--- config.mk ---
export PLATFORM = asap7
export DESIGN_NAME = instruction_fetch_unit
export DESIGN_NICKNAME = d
export VERILOG_FILES = /design/src/rtl/instruction_fetch_unit.sv
export SDC_FILE = /design/constraint.sdc
export NUM_CORES = 1
export LEC_CHECK = 0
export ABC_CLOCK_PERIOD_IN_PS = 405
export BUFFER_PORTS_ARGS = -buffer_cell BUFx2_ASAP7_75t_R
export CORE_MARGIN = 2
export CORE_UTILIZATION = 50
export CORNER = BC
export CTS_BUF_LIST = BUFx8_ASAP7_75t_R
export DETAILED_ROUTE_END_ITERATION = 8
export GPL_TIMING_DRIVEN = 0
export PLACE_DENSITY_LB_ADDON = 0.1
export SYNTH_ARGS = -nofsm -noshare
export SYNTH_HDL_FRONTEND = slang
export SYNTH_SLANG_ARGS = --single-unit
--- constraint.sdc ---
# times in ps, capacitances in fF
create_clock -name clk -period 405 [get_ports clk]
set_input_delay 40.5 -clock clk [delete_from_list [all_inputs] [get_ports clk]]
set_output_delay 40.5 -clock clk [all_outputs]
set_load 5 [all_outputs]
--- src/rtl/instruction_fetch_unit.sv ---
// instruction_fetch_unit -- MIPS fetch stage.
//
// Generates sequential PCs, issues them to instruction memory over a req/gnt
// channel with in-order rvalid responses, parks returned words with their PCs
// in a small in-order reservation FIFO, and offers the head to the IR through
// a valid/ready handshake. A redirect flushes the FIFO and restarts at a new
// PC. Responses still in flight at that point are counted in drop_cnt and
// discarded when they arrive.
//
// Optional feature macro: IFU_ALIGN_CHECK_EN
//   defined   : misaligned redirect target raises a sticky fetch_fault and
//               stalls fetch until an aligned redirect arrives.
//   undefined : fetch_fault tied to 0, redirect_pc[1:0] ignored.
//
// Ports
//   clk, reset            clock, async active-low reset
//   redirect, redirect_pc flush and restart request
//   imem_req/addr/gnt     fetch request channel
//   imem_rvalid/rdata     in-order response channel
//   out_valid/instr/pc    head instruction offered to the IR
//   out_ready             IR accepts the head this cycle
//   fetch_fault           misaligned-redirect flag
module instruction_fetch_unit #(
  parameter logic [31:0] RESET_PC   = 32'h0000_0000,
  parameter int          FIFO_DEPTH = 2
) (
  input  logic        clk,
  input  logic        reset,
  input  logic        redirect,
  input  logic [31:0] redirect_pc,
  output logic        imem_req,
  output logic [31:0] imem_addr,
  input  logic        imem_gnt,
  input  logic        imem_rvalid,
  input  logic [31:0] imem_rdata,
  output logic        out_valid,
  output logic [31:0] out_instr,
  output logic [31:0] out_pc,
  input  logic        out_ready,
  output logic        fetch_fault
);

  localparam int PW = $clog2(FIFO_DEPTH);
  localparam int CW = PW + 1;           // counts reach FIFO_DEPTH
  localparam int OW = CW + 1;           // occupancy sum headroom
  localparam logic [PW-1:0] PONE    = 1;
  localparam logic [OW-1:0] DEPTH_C = OW'(FIFO_DEPTH);

  logic [31:0]                 fetch_pc;
  logic [FIFO_DEPTH-1:0][31:0] slot_pc;
  logic [FIFO_DEPTH-1:0][31:0] slot_instr;
  logic [PW-1:0]               head, tail;
  // Slots are filled strictly in order, so the filled slots are always the
  // first nfill entries from head; this replaces per-slot filled flags.
  logic [CW-1:0]               used, nfill, drop_cnt;

  logic          pop, fire, fill, drop_dec;
  logic [CW-1:0] unfilled, pending, redir_drop;
  logic [PW-1:0] fill_ptr;
  logic [OW-1:0] occ;
  logic [31:0]   redir_pc;

  assign out_valid = (nfill != '0);
  assign out_pc    = slot_pc[head];
  assign out_instr = slot_instr[head];

  assign pop      = out_valid & out_ready & ~redirect;
  assign unfilled = used - nfill;
  assign fill_ptr = head + nfill[PW-1:0];
  assign fill     = imem_rvalid & (drop_cnt == '0) & (unfilled != '0);
  assign drop_dec = imem_rvalid & (drop_cnt != '0);

  // Slots held plus responses still owed to the memory; a same-cycle pop
  // frees its slot for this cycle's request.
  assign occ = {1'b0, used} + {1'b0, drop_cnt} - OW'(pop);

  // Gated by reset so no request is raised while held in reset.
  assign imem_req  = reset & ~redirect & ~fetch_fault & (occ < DEPTH_C);
  assign imem_addr = fetch_pc;
  assign fire      = imem_req & imem_gnt;

  // Everything reserved but not yet filled becomes garbage in flight. A
  // response arriving during the redirect is one of those and is consumed now.
  assign pending    = drop_cnt + unfilled;
  assign redir_drop = pending - CW'(imem_rvalid && (pending != '0));
  assign redir_pc   = {redirect_pc[31:2], 2'b00};

  always_ff @(posedge clk or negedge reset) begin
    if (!reset) begin
      fetch_pc   <= RESET_PC;
      slot_pc    <= '0;
      slot_instr <= '0;
      head       <= '0;
      tail       <= '0;
      used       <= '0;
      nfill      <= '0;
      drop_cnt   <= '0;
    end else if (redirect) begin
      fetch_pc <= redir_pc;
      head     <= '0;
      tail     <= '0;
      used     <= '0;
      nfill    <= '0;
      drop_cnt <= redir_drop;
    end else begin
      if (fire) begin
        slot_pc[tail] <= fetch_pc;
        tail          <= tail + PONE;
        fetch_pc      <= fetch_pc + 32'd4;
      end
      if (fill)     slot_instr[fill_ptr] <= imem_rdata;
      if (pop)      head <= head + PONE;
      if (drop_dec) drop_cnt <= drop_cnt - CW'(1);
      used  <= used + CW'(fire) - CW'(pop);
      nfill <= nfill + CW'(fill) - CW'(pop);
    end
  end

`ifdef IFU_ALIGN_CHECK_EN
  logic fault_q;
  always_ff @(posedge clk or negedge reset) begin
    if (!reset)        fault_q <= 1'b0;
    else if (redirect) fault_q <= |redirect_pc[1:0];
  end
  assign fetch_fault = fault_q;
`else
  logic unused_pc_bits;
  assign unused_pc_bits = ^redirect_pc[1:0];
  assign fetch_fault    = 1'b0;
`endif

endmodule

Word-level counts from Yosys, hierarchy flattened

Cells that the tools add are included.
W data, S select, Z words.

Muxes and demuxes: 20
Bitwise gates (word level): 9
$lt $le $gt $ge: 6
Reduce and logical (&&, ||, !) cells: 13
Add/sub/neg operators: 14

Operators with widths:

| operator                | number |
|---|---|
| $mux W32                | 8 |
| $bwmux W64              | 2 |
| $demux W32 S1           | 2 |
| $add A32 B3 Y32 const B | 1 |
| $reduce_bool A2 Y1      | 7 |
| $and A1 B1 Y1           | 8 |
| $mux W2                 | 4 |
| $lt A1 B2 Y1 const B    | 3 |
| $sub A2 B1 Y2           | 3 |
| $add A2 B1 Y2           | 2 |
| $mux W1                 | 4 |
| $reduce_and A2 Y1       | 2 |
| $add A2 B2 Y3           | 1 |
| $logic_and A1 B1 Y1     | 3 |
| $lt A3 B2 Y1 const B    | 1 |
| $sub A3 B1 Y3           | 1 |
| $add A1 B1 Y1 const B   | 2 |
| $add A2 B2 Y2           | 1 |
| $ge A1 B1 Y1 const B    | 2 |
| $logic_not A2 Y1        | 1 |
| $sub A2 B1 Y2 const B   | 1 |
| $sub A2 B2 Y2           | 1 |
| $add A1 B1 Y1           | 1 |
| $not A1 Y1              | 1 |

Output and inout port bits: 99
Bits of input ports: 70
Register bits after elaboration: 168

Depth between registers and ports, before layout

Gate-level depths: netlist (run 1).

Depth in word-level cells: 10
Depth in mapped cells: 10

Worst setup path after synthesis (run 1)

No wires, ideal clock.

Path type: flip-flop to flip-flop
Start: register fetch_pc[5], in the netlist imem_addr[5]
End: register fetch_pc[29], in the netlist imem_addr[29]
Cell stages (with the launch flop): 9
Setup time: 5.9 ps
Buffers on the path: 2
Arrival time: 270.7 ps
Period minus slack after synthesis: 276.6 ps
Path slack: 128.4 ps
Cell sequence: DFFASRHQNx1 -> OR5x1 -> BUFx3 -> OR4x2 -> OR3x1 -> BUFx6f -> OR5x1 -> OR4x1 -> OA211x2

Longest elaborated chain between the ends: 3

Ends and longest elaborated chain:

| what                     | RTL line | text |
|---|---|---|
| start: declaration       | 49       | `logic [31:0] fetch_pc;` |
| start signal: assignment | 99       | `fetch_pc <= redir_pc;` |
| start signal: assignment | 109      | `fetch_pc <= fetch_pc + 32'd4;` |
| $add A32 B3 Y32          | 109      |  |
| $mux W32                 | 106      | `if (fire) begin` |
| $mux W32                 | 98       | `end else if (redirect) begin` |

No other way between the ends. The select of a mux whose other input is x is not followed.
A chain may end at the register's enable or synchronous reset.

Final worst setup path (run 1)

Start: input port reset
End: register slot_pc[17] (netlist bit)

Longest elaborated chain between the ends: 4

Ends and longest elaborated chain:

| what                               | RTL line | text |
|---|---|---|
| start: declaration                 | 28       | `input logic reset,` |
| $and A1 B1 Y1 (2 in series)        | 78       | `assign imem_req = reset & ~redirect & ~fetch_fault & (occ < DEPTH_C);` |
| $and A1 B1 Y1                      | 80       | `assign fire = imem_req & imem_gnt;` |
| $reduce_and A2 Y1 (no source line) | -        |  |
| end signal: indexed assignment     | 107      | `slot_pc[tail] <= fetch_pc;` |
| end: declaration                   | 50       | `logic [FIFO_DEPTH-1:0][31:0] slot_pc;` |

No other way between the ends.

==> impl_results.md, run 1 <==
- RD Place Congestion: approximately 0.56
- Crit path time final: roughly 320 ps
- Register area share after synthesis: between 40% and 50%
- Final hold viol count: 0
- Largest net degree at the start of global routing: 67
- CTS buffer count: 17
- Die W: 19.91 um
- Critical Path AT: around 350 ps
- Post-DRT Antenna Nets: 0
- # fillers: 1495
- Status: finished clean
- Fin. max-slew vios: 0
- Die span in y: between 15 and 20 um
- Layout Utilization: approximately 62%
- #FFs+latches synth: around 160
- Ys async rst share: 100.0%
- Layout area overhead: 21.97%
- Share of layout cells above drive strength 1: between 30% and 40%
- Ys flop type: DFFASRHQNx1
- R2R setup slack: approximately 110 ps
- Drt total wl: 3.081 mm
- Site Rows: 58
- CP required: roughly 440 ps
- Slew HR: 40.14%
- Sw power: approximately 1.2 mW
- Core footprint: 247.8 um^2
- Clock latency on the worst-skew pair: a little under 50 ps
- DR WL/cell: ~2.2 um
- GRT Total Usage: around a tenth
- H-tree levels: 4
- Clock tree buffer depth: 2
- Nets: roughly 1300
- Crit path to: slot_pc[17]
- Max stage delay on crit path: slightly above 40 ps
- CP Launch Point: reset
- Crit end category: register
- R2R depth: 8
- Crit-path max FO: 63
- CTS tree: built
- Syn_area_per_cell: 0.1390 um^2
- DRT iter0 DRCs: 219
- CTS Root Cell: BUFx8
- Worst vdd ir: approximately 9000 uV
- Total number of vias: between 9000 and 10000
- CTS sink count: 162
- Via-per-instance ratio: just under 7
- Crit-path cells: BUFx2, BUFx4, BUFx16f, INVx1, OR5x1, OR3x1, AO21x1, BUFx2, BUFx2, NAND2x1, OA21x2
- HP Start: imem_rdata[28]
- Design area: around 150 um^2
- PwrDens: roughly 20000 nW/um^2
- ANT cells: 0
- Initial Util: between 50% and 60%
- Yosys warns: 1
- Clock skew: approximately 4.5 ps
- Cell mode on critical path: BUFx2
- CP Launch Type: primary input
- IO Count: between 150 and 200
- Post-Synthesis Cell Area: 126.6 um^2
- Static leakage: between 70 and 80 nW
- R2r startpoint: imem_addr[5]
- Crit share post-route: between 70% and 80%
- CTS-repair resized insts: 0
- Comb pwr share: just under 50%
- Clk pwr share: approximately 15%
- Pwr Total: between 3 and 4 mW
- First-pass GRT wire length: roughly 4.7 mm
- RSZ-0062 raised after global routing: false
- Int Pwr: about 1.9 mW
- FF-to-FF End: imem_addr[29]
- Fmax: 3.118 GHz
- Cell count after synthesis: 911
- Grt total ovfl: 0
- Port bufs: 160
- Placement Cell Area: 149.6 um^2
- DRC: 0
- Final setup fails: 0
- TritonRoute pass-1 iters: 4
- Slew @ Worst Pin: approximately 190 ps
- Hold WC Path Type: in2reg
- Post-DP HPWL: between 2 and 2.5 mm
- CP Class: in2reg
- Total of max-cap violations: 0
- Switch share: between 30% and 40%
- Slowest-stage cell, CP: OR5x1
- Flop pwr share: 36.6%
- Die area: about 400 um^2
- Cell variety after synth: 35
- Clk pin slew, worst setup/hold paths: 17 ps
- Vias in the first global route: ~8500
## layout by cell type (no fill, tap or decap), types with 7 or more instances in the layout
| cell type | netlist | final |
|---|---|---|
| AND2x2 | 12 | 12 |
| AND3x1 | 10 | 10 |
| AO21x1 | 105 | 105 |
| AO32x1 | 18 | 18 |
| BUFx2 | 63 | 223 |
| BUFx8 | 0 | 18 |
| DFFASRHQNx1 | 162 | 162 |
| INVx1 | 107 | 107 |
| NAND2x1 | 130 | 130 |
| NOR2x1 | 80 | 80 |
| OA211x2 | 7 | 7 |
| OA21x2 | 124 | 124 |
| OAI21x1 | 12 | 12 |
| OR3x1 | 12 | 12 |
| OR4x1 | 12 | 12 |
| OR5x1 | 10 | 10 |
| TIEHIx1 | 1 | 162 |
| XNOR2x2 | 7 | 7 |
## synth_stat cells, drive strengths merged, types with 4 or more instances
cell,n,area (um^2)
OR2,7,0.6415
OA21,124,12.66
OAI21,12,1.400
OR5,10,1.166
OR3,13,1.152
AND4,4,0.4082
OA211,7,0.8165
AND2,12,1.050
NOR2,80,6.998
AND3,10,0.8748
AO22,4,0.5249
AO32,18,2.100
OR4,13,1.341
AO21,105,9.185
INV,107,4.680
DFFASRHQN,162,61.41
XNOR2,7,1.123
NAND2,130,11.37
XOR2,4,0.6415
BUF,67,5.030
## through the flow
| stage | setup TNS (ps) | cells | worst slack (ps) | hold WS (ps) |
|---|---|---|---|---|
| 2_1_floorplan | 0 | 1076 | 128.4 | 23.60 |
| 3_3_place_gp | -7730 | 1352 | -105.4 | 47.94 |
| 3_5_place_dp | 0 | 1354 | 62.18 | 48.41 |
| 4_1_cts | 0 | 1386 | 89.91 | 1.966 |
| 5_1_grt | 0 | 1386 | 74.22 | 0.2739 |
| 6_report | 0 | 1386 | 84.24 | 2.273 |
## worst max-delay path: cells and delay by family
kind / cells / cell delay [ps]
buffers and inverters: 6 / 141
AO/OA/AOI/OAI: 2 / 38
AND/OR/NAND/NOR: 3 / 91
## how the worst min path moves through the flow
stage	end	slack, ps	cells after the start
3_5_place_dp	slot_pc[31]	48	2
3_3_place_gp	slot_pc[22]	48	2
5_1_grt	slot_instr[4]	0.3	2
2_1_floorplan	drop_cnt[0]	24	0
6_report	slot_instr[60]	2	2
4_1_cts	slot_instr[7]	2	2
## cells by family after synthesis
logic type	share of synthesized area [%]
and+or+nand+nor	20.22
other	0.06908
AOI/OAI and AO/OA	22.16
buffers and inverters	7.668
xor gates and xnor gates	1.393
DFF	48.49
## cell type report
cell class	count	area [um^2]	area share, %
Clock inverter	13	1.662	1.076
Sequential cell	162	61.41	39.76
Tap cell	116	3.383	2.190
Buffer	67	5.030	3.257
Tie cell	167	7.305	4.729
Timing Repair Buffer	163	12.41	8.033
Multi-Input combinational cell	573	55.43	35.89
Clock buffer	18	3.149	2.039
Inverter	107	4.680	3.030
## power groups by stage
stage	registers (mW)	logic [mW]	clock network, mW
floorplan	1.13	1.20	0
detailed placement	1.15	1.51	0
CTS	1.14	1.51	0.475
global route	1.15	1.57	0.493
finish	1.14	1.50	0.473
global placement	1.15	1.50	0
## registers in the layout, summed over array words and instances, names as in the netlist
signal,flops
tail,1
used,2
slot_pc,60
drop_cnt,2
nfill,2
head,1
slot_instr,64
imem_addr,30
## routing by layer
metal | up-vias | routed length [um] | GRT usage [%]
M7 | - | 0 | 0
M6 | 0 | 0 | 0
M5 | 0 | 133 | 2.654
M4 | 117 | 344 | 2.890
M3 | 635 | 1500 | 18.96
M2 | 5303 | 1103 | 20.98
M1 | 3523 | - | -
## what timing repair did
| action | CTS | global route |
|---|---|---|
| setup buffers | 0 | 0 |
| endpoints found under the hold margin | 1 | 0 |
| hold buffers | 1 | 0 |
Note: power is estimated with default switching activity, not from simulation.
==> run 2, diff against run 1 <==
Settings changed: ABC_CLOCK_PERIOD_IN_PS 405 to 290.
Clock period 405 ps to 290 ps, I/O delays scaled along.
==> impl_results.md, run 2 (synthesis gave the netlist of run 1 again) <==
- Status: complete, but fails checks
- Failing checks: negative setup slack
- Crit path time final: around 290 ps
- M4 wire length: 358 um (+4.1%)
- Hold WC Path Type: in2reg
- Design area: 158.7 um^2 (+2.7%)
- Most common cell after layout, fill and taps aside: BUFx2
- Via-per-instance ratio: 6.786 (-1.8%)
- Die area: 396.6 um^2 (unchanged)
- Post-DP HPWL: 2.300 mm (unchanged)
- Total number of vias: 9765 (+2.0%)
- Crit-path cells: OR5x1, BUFx3, OR4x2, OR3x1, BUFx6f, OR5x1, OR4x1, OA211x2
- Post-DRT Antenna Nets: 0 (unchanged)
- CP Launch Type: register
- Vias in the first global route: 8742 (+2.6%)
- First-pass GRT wire length: 4.738 mm (+1.7%)
- Total of max-cap violations: 0 (unchanged)
- DR WL/cell: 2.170 um (-2.4%)
- Clock tree buffer depth: 2 (unchanged)
- Crit share post-route: 100.0%
- Max reg flops: 64 (unchanged)
- Max stage delay on crit path: 51 ps (+10 ps)
- Fin. max-slew vios: 0 (unchanged)
- Clk pin slew, worst setup/hold paths: 15 ps (-2 ps)
- M2 wire length: 1.104 mm (about the same)
- CP required: 333 ps (-106 ps)
- Slew HR: 44.63% (+4.5 points)
- RD Place Congestion: 0.5636 (unchanged)
- Clock latency on the worst-skew pair: 50 ps (about the same)
- # fillers: 1466 (-1.9%)
- DRC: 0 (unchanged)
- Cell mode on critical path: OR5x1
- Layout area overhead: 25.32%
- PwrDens: 27540 nW/um^2 (+37%)
- Drt total wl: 3.123 mm (+1.4%)
- Placement Cell Area: 149.6 um^2 (unchanged)
- WHS Path Cells: 3 (+1)
- Grt total ovfl: 0 (unchanged)
- Setup ws final: -0.06664 ps (-84.31 ps)
- Critical Path AT: 333 ps (-21 ps)
- Fmax: about 3.4 GHz
- R2r startpoint: imem_addr[4]
- Core footprint: 247.8 um^2 (unchanged)
- GRT Total Usage: 9.403% (+0.097 points)
- Die span in y: 19.91 um (unchanged)
- Clock skew: 4.389 ps (-0.1466 ps)
- Crit-path max FO: 9 (-86%)
- CTS tree: built
- H-tree levels: 4 (unchanged)
- DRT iter0 DRCs: 199 (-9.1%)
- Largest net degree at the start of global routing: 67 (unchanged)
- Die W: 19.91 um (unchanged)
- DR top layer: M5
- CTS Root Cell: BUFx8
- Share of layout cells above drive strength 1: 36.21% (+2.7 points)
- CTS buffer count: 17 (unchanged)
- Final setup fails: 1 (+1)
- Largest Register: slot_instr
- Crit end category: register
- Register area: 61.41 um^2 (unchanged)
- Worst vdd ir: 12430 uV (+37%)
- ANT cells: 0 (unchanged)
- TritonRoute pass-1 iters: 4 (unchanged)
- Nets: 1381 (+4.0%)
- IO Count: 169 (unchanged)
- Site Rows: 58 (unchanged)
- CP Launch Point: imem_addr[4]
- Slew @ Worst Pin: 177.2 ps (-14.36 ps)
- Port bufs: 160 (unchanged)
- Pwr Total: 4.370 mW (+41%)
- CP Class: reg2reg
- Multi-input gate area: 55.61 um^2 (+0.32%)
- R2R depth: 8 (unchanged)
- Static leakage: 79.71 nW (+4.3%)
- Final hold viol count: 0 (unchanged)
- CTS sink count: 162 (unchanged)
- HP Start: redirect_pc[28]
- Slowest-stage cell, CP: DFFASRHQNx1
- Initial Util: 51.11% (unchanged)
- WL M3: 1.545 mm (+3.0%)
- Most frequent cells in the layout: BUFx2, DFFASRHQNx1, TIEHIx1, NAND2x1, OA21x2
[run 2: per-layer routing]
layer | vias to the layer above | track usage [%]
M1 | 3629 | -
M2 | 5361 | 21.05
M3 | 660 | 19.48
M4 | 115 | 2.900
M5 | 0 | 2.430
M6 | 0 | 0
M7 | - | 0
[run 2: stage by stage]
stage	setup slack (ps)	utilization (%)	cells	TNS, ps	hold slack (ps)
CTS	0.1599	63.81	1433	0	1.943
global route	-1.190	64.05	1439	-1.190	0.8979
detailed placement	-41.32	60.37	1354	-1889	41.28
finish	-0.06664	64.05	1439	-0.06664	2.521
global placement	-208.9	60.10	1352	-17431	43.92
floorplan	13.36	-	1076	0	12.10
[run 2: worst paths after layout]
check                                 end  slack, ps
max                         imem_addr[29]      -0.07
min                         imem_addr[28]          3
max reg2reg                 imem_addr[29]      -0.07
min reg2reg                    slot_pc[6]         49
max in group asynchronous     slot_pc[18]        196
min in group asynchronous  slot_instr[59]          9
[run 2: worst max-delay path, delay by kind of cell (launching register included)]
family / cells / cell delay, ps
AO/OA/AOI/OAI: 1 / 27
buffers and inverters: 2 / 36
flip-flops: 1 / 51
AND/OR/NAND/NOR: 5 / 167
[run 2: repair_timing]
item                                    4_1_cts  5_1_grt
gates cloned                                  0        0
pin swaps                                     0        1
hold endpoints to repair                    111        0
hold buffers                                 45        0
resized for setup                             3        2
setup buffers                                 3        6
endpoints found under the setup margin        2        2
[run 2: power breakdown]
part | switching (mW) | leakage (nW) | internal [mW]
Clock | 0.350 | 3.70 | 0.312
Combinational | 1.10 | 56.7 | 1.03
Sequential | 0.259 | 19.3 | 1.33
[run 2: final cells by class]
cell class	count	area share (%)
Inverter	107	2.949
Buffer	67	3.206
Sequential cell	162	38.70
Clock buffer	18	1.984
Tap cell	116	2.131
Clock inverter	13	1.047
Timing Repair Buffer	216	10.34
Tie cell	167	4.603
Multi-Input combinational cell	573	35.04
==> run 3, diff against run 2 <==
Settings changed: PLACE_DENSITY_LB_ADDON 0.1 to 0.2, SLEW_MARGIN set to 20.
==> impl_results.md, run 3 (synthesis gave the netlist of run 1 again) <==
- Share of layout cells above drive strength 1: 36.14% (-0.069 points)
- Slew HR: 45.60% (+0.97 points)
- Drt total wl: 3.186 mm (+2.0%)
- Setup ws final: 3.722 ps (+3.789 ps)
- RSZ-0062 raised after global routing: false
- Final setup fails: 0 (-1)
- GRT Total Usage: 9.608% (+0.21 points)
- Cell mode on critical path: OR5x1
- CP Launch Type: register
- Post-DP HPWL: 2.325 mm (+1.1%)
- Critical Path AT: 329 ps (-4 ps)
- Most frequent cells in the layout: BUFx2, DFFASRHQNx1, TIEHIx1, NAND2x1, OA21x2
- Fin. max-slew vios: 0 (unchanged)
- Hold Worst Slack: 2.114 ps (-0.4076 ps)
- Via-per-instance ratio: 6.813 (+0.40%)
- CP required: 333 ps (about the same)
- Total of max-cap violations: 0 (unchanged)
- Crit-path max FO: 9 (unchanged)
- Nets: 1377 (-0.29%)
- Placement Cell Area: 149.6 um^2 (unchanged)
- R2r startpoint: imem_addr[2]
- Place WS: -52.33 ps (-11.01 ps)
- Slowest-stage cell, CP: DFFASRHQNx1
- Post-DRT Antenna Nets: 0 (unchanged)
- Crit-path cells: OR5x1, BUFx3, OR4x2, OR3x1, BUFx6f, OR5x1, OR4x1, OA211x2
- Crit end category: register
- R2R setup slack: 4 ps (+4 ps)
- DR WL/cell: 2.219 um (+2.2%)
- Die area: 396.6 um^2 (unchanged)
- Largest net degree at the start of global routing: 63 (-6.0%)
- Static leakage: 79.28 nW (-0.54%)
- IO Count: 169 (unchanged)
- Total number of vias: 9784 (+0.19%)
- Die span in y: 19.91 um (unchanged)
- Max stage delay on crit path: 56 ps (+5 ps)
- DRC: 0 (unchanged)
- Crit path time final: 286.3 ps (-3.789 ps)
- Clk pin slew, worst setup/hold paths: 15 ps (about the same)
- TritonRoute pass-1 iters: 4 (unchanged)
- Crit share post-route: 98.72% (-1.3 points)
- Max reg flops: 64 (unchanged)
- Clock latency on the worst-skew pair: 49 ps (about the same)
- Delay-heaviest family, CP: simple AND/OR/NAND/NOR gates
- H-tree levels: 4 (unchanged)
- Fmax: 3.493 GHz (+1.3%)
- First-pass GRT wire length: 4.818 mm (+1.7%)
- DRT iter0 DRCs: 263 (+32%)
- Design area: 158.6 um^2 (about the same)
- Placed cells: 1354 (unchanged)
- Layout Utilization: 64.02% (about the same)
- R2R depth: 8 (unchanged)
- Layout area overhead: 25.25% (about the same)
- Worst hold path endpoint: nfill[1]
- CTS buffer count: 17 (unchanged)
- Largest Register: slot_instr
- CTS sink count: 162 (unchanged)
- Slew @ Worst Pin: 174.1 ps (-3.101 ps)
- Clock skew: 3.865 ps (-0.5236 ps)
- Status: finished clean
- CP Buf/Inv Count: 2 (unchanged)
- Hold WC Path Type: in2reg
- Clock tree buffer depth: 2 (unchanged)
- ANT cells: 0 (unchanged)
- Site Rows: 58 (unchanged)
- HP Start: out_ready
- FF-to-FF End: imem_addr[29]
- RD Place Congestion: 0.5702 (+1.2%)
- Worst vdd ir: 11080 uV (-11%)
- Die W: 19.91 um (unchanged)
- WHS Path Cells: 3 (unchanged)
- CTS Root Cell: BUFx8
- PwrDens: 27600 nW/um^2 (+0.22%)
- Most common cell after layout, fill and taps aside: BUFx2
- CTS tree: built
- Final hold viol count: 0 (unchanged)
- Core footprint: 247.8 um^2 (unchanged)
- Vias in the first global route: 8808 (+0.75%)
- Port bufs: 160 (unchanged)
- Final Non-Filler Cells: 1436 (-0.21%)
- Initial Util: 51.11% (unchanged)
- CP Class: reg2reg
- Grt total ovfl: 0 (unchanged)
==> run 3: cell type report <==
| class | count | area, um^2 |
|---|---|---|
| clock buffer | 17 | 2.974 |
| fill | 1345 | 89.16 |
| inverter | 107 | 4.695 |
| sequential | 162 | 61.41 |
| tap | 116 | 3.383 |
| tie | 167 | 7.305 |
| multi-input combinational | 573 | 55.61 |
| timing repair buffer | 212 | 16.07 |
| clock inverter | 15 | 2.085 |
| buffer | 67 | 5.088 |
==> run 3: worst max-delay path by stage <==
stage / startpoint / to / slack, ps / cells after the start
after global placement: reset / slot_pc[22] / -205 / 9
final: imem_addr[2] / imem_addr[29] / 4 / 8
after global routing: nfill[0] / imem_req / 2 / 9
after detailed placement: reset / slot_pc[25] / -52 / 10
after CTS: nfill[0] / imem_req / 2 / 9
after floorplan: imem_addr[5] / imem_addr[29] / 13 / 8
==> run 3: through the flow <==
stage          setup TNS, ps  power [mW]
6_report                   0       4.378
5_1_grt                    0       4.524
4_1_cts                    0       4.393
3_5_place_dp           -3023       3.719
3_3_place_gp          -17208       3.706
2_1_floorplan              0       3.254
==> run 3: tightest hold or removal path, cell delays in order <==
cell	delay, ps
BUFx2	16
OAI21x1	7
AND4x1	12
==> run 3: power by group <==
group | switching [mW] | internal, mW
Combinational | 1.11 | 1.02
Clock | 0.360 | 0.302
Sequential | 0.261 | 1.33
==> run 3: repair_timing <==
action / CTS / global route
hold endpoints to repair: 124 / 0
setup buffers: 4 / 0
pin swaps: 1 / 0
gates resized for setup: 4 / 3
endpoints found under the setup margin: 32 / 1
hold buffers: 46 / 0
==> run 3: per-layer routing <==
metal	wire length [um]	up-vias	track usage, %
M1	-	3622	-
M2	1105	5353	21.57
M3	1537	691	19.35
M4	420	116	3.543
M5	120	2	2.583
M6	0	0	0
M7	0	-	0
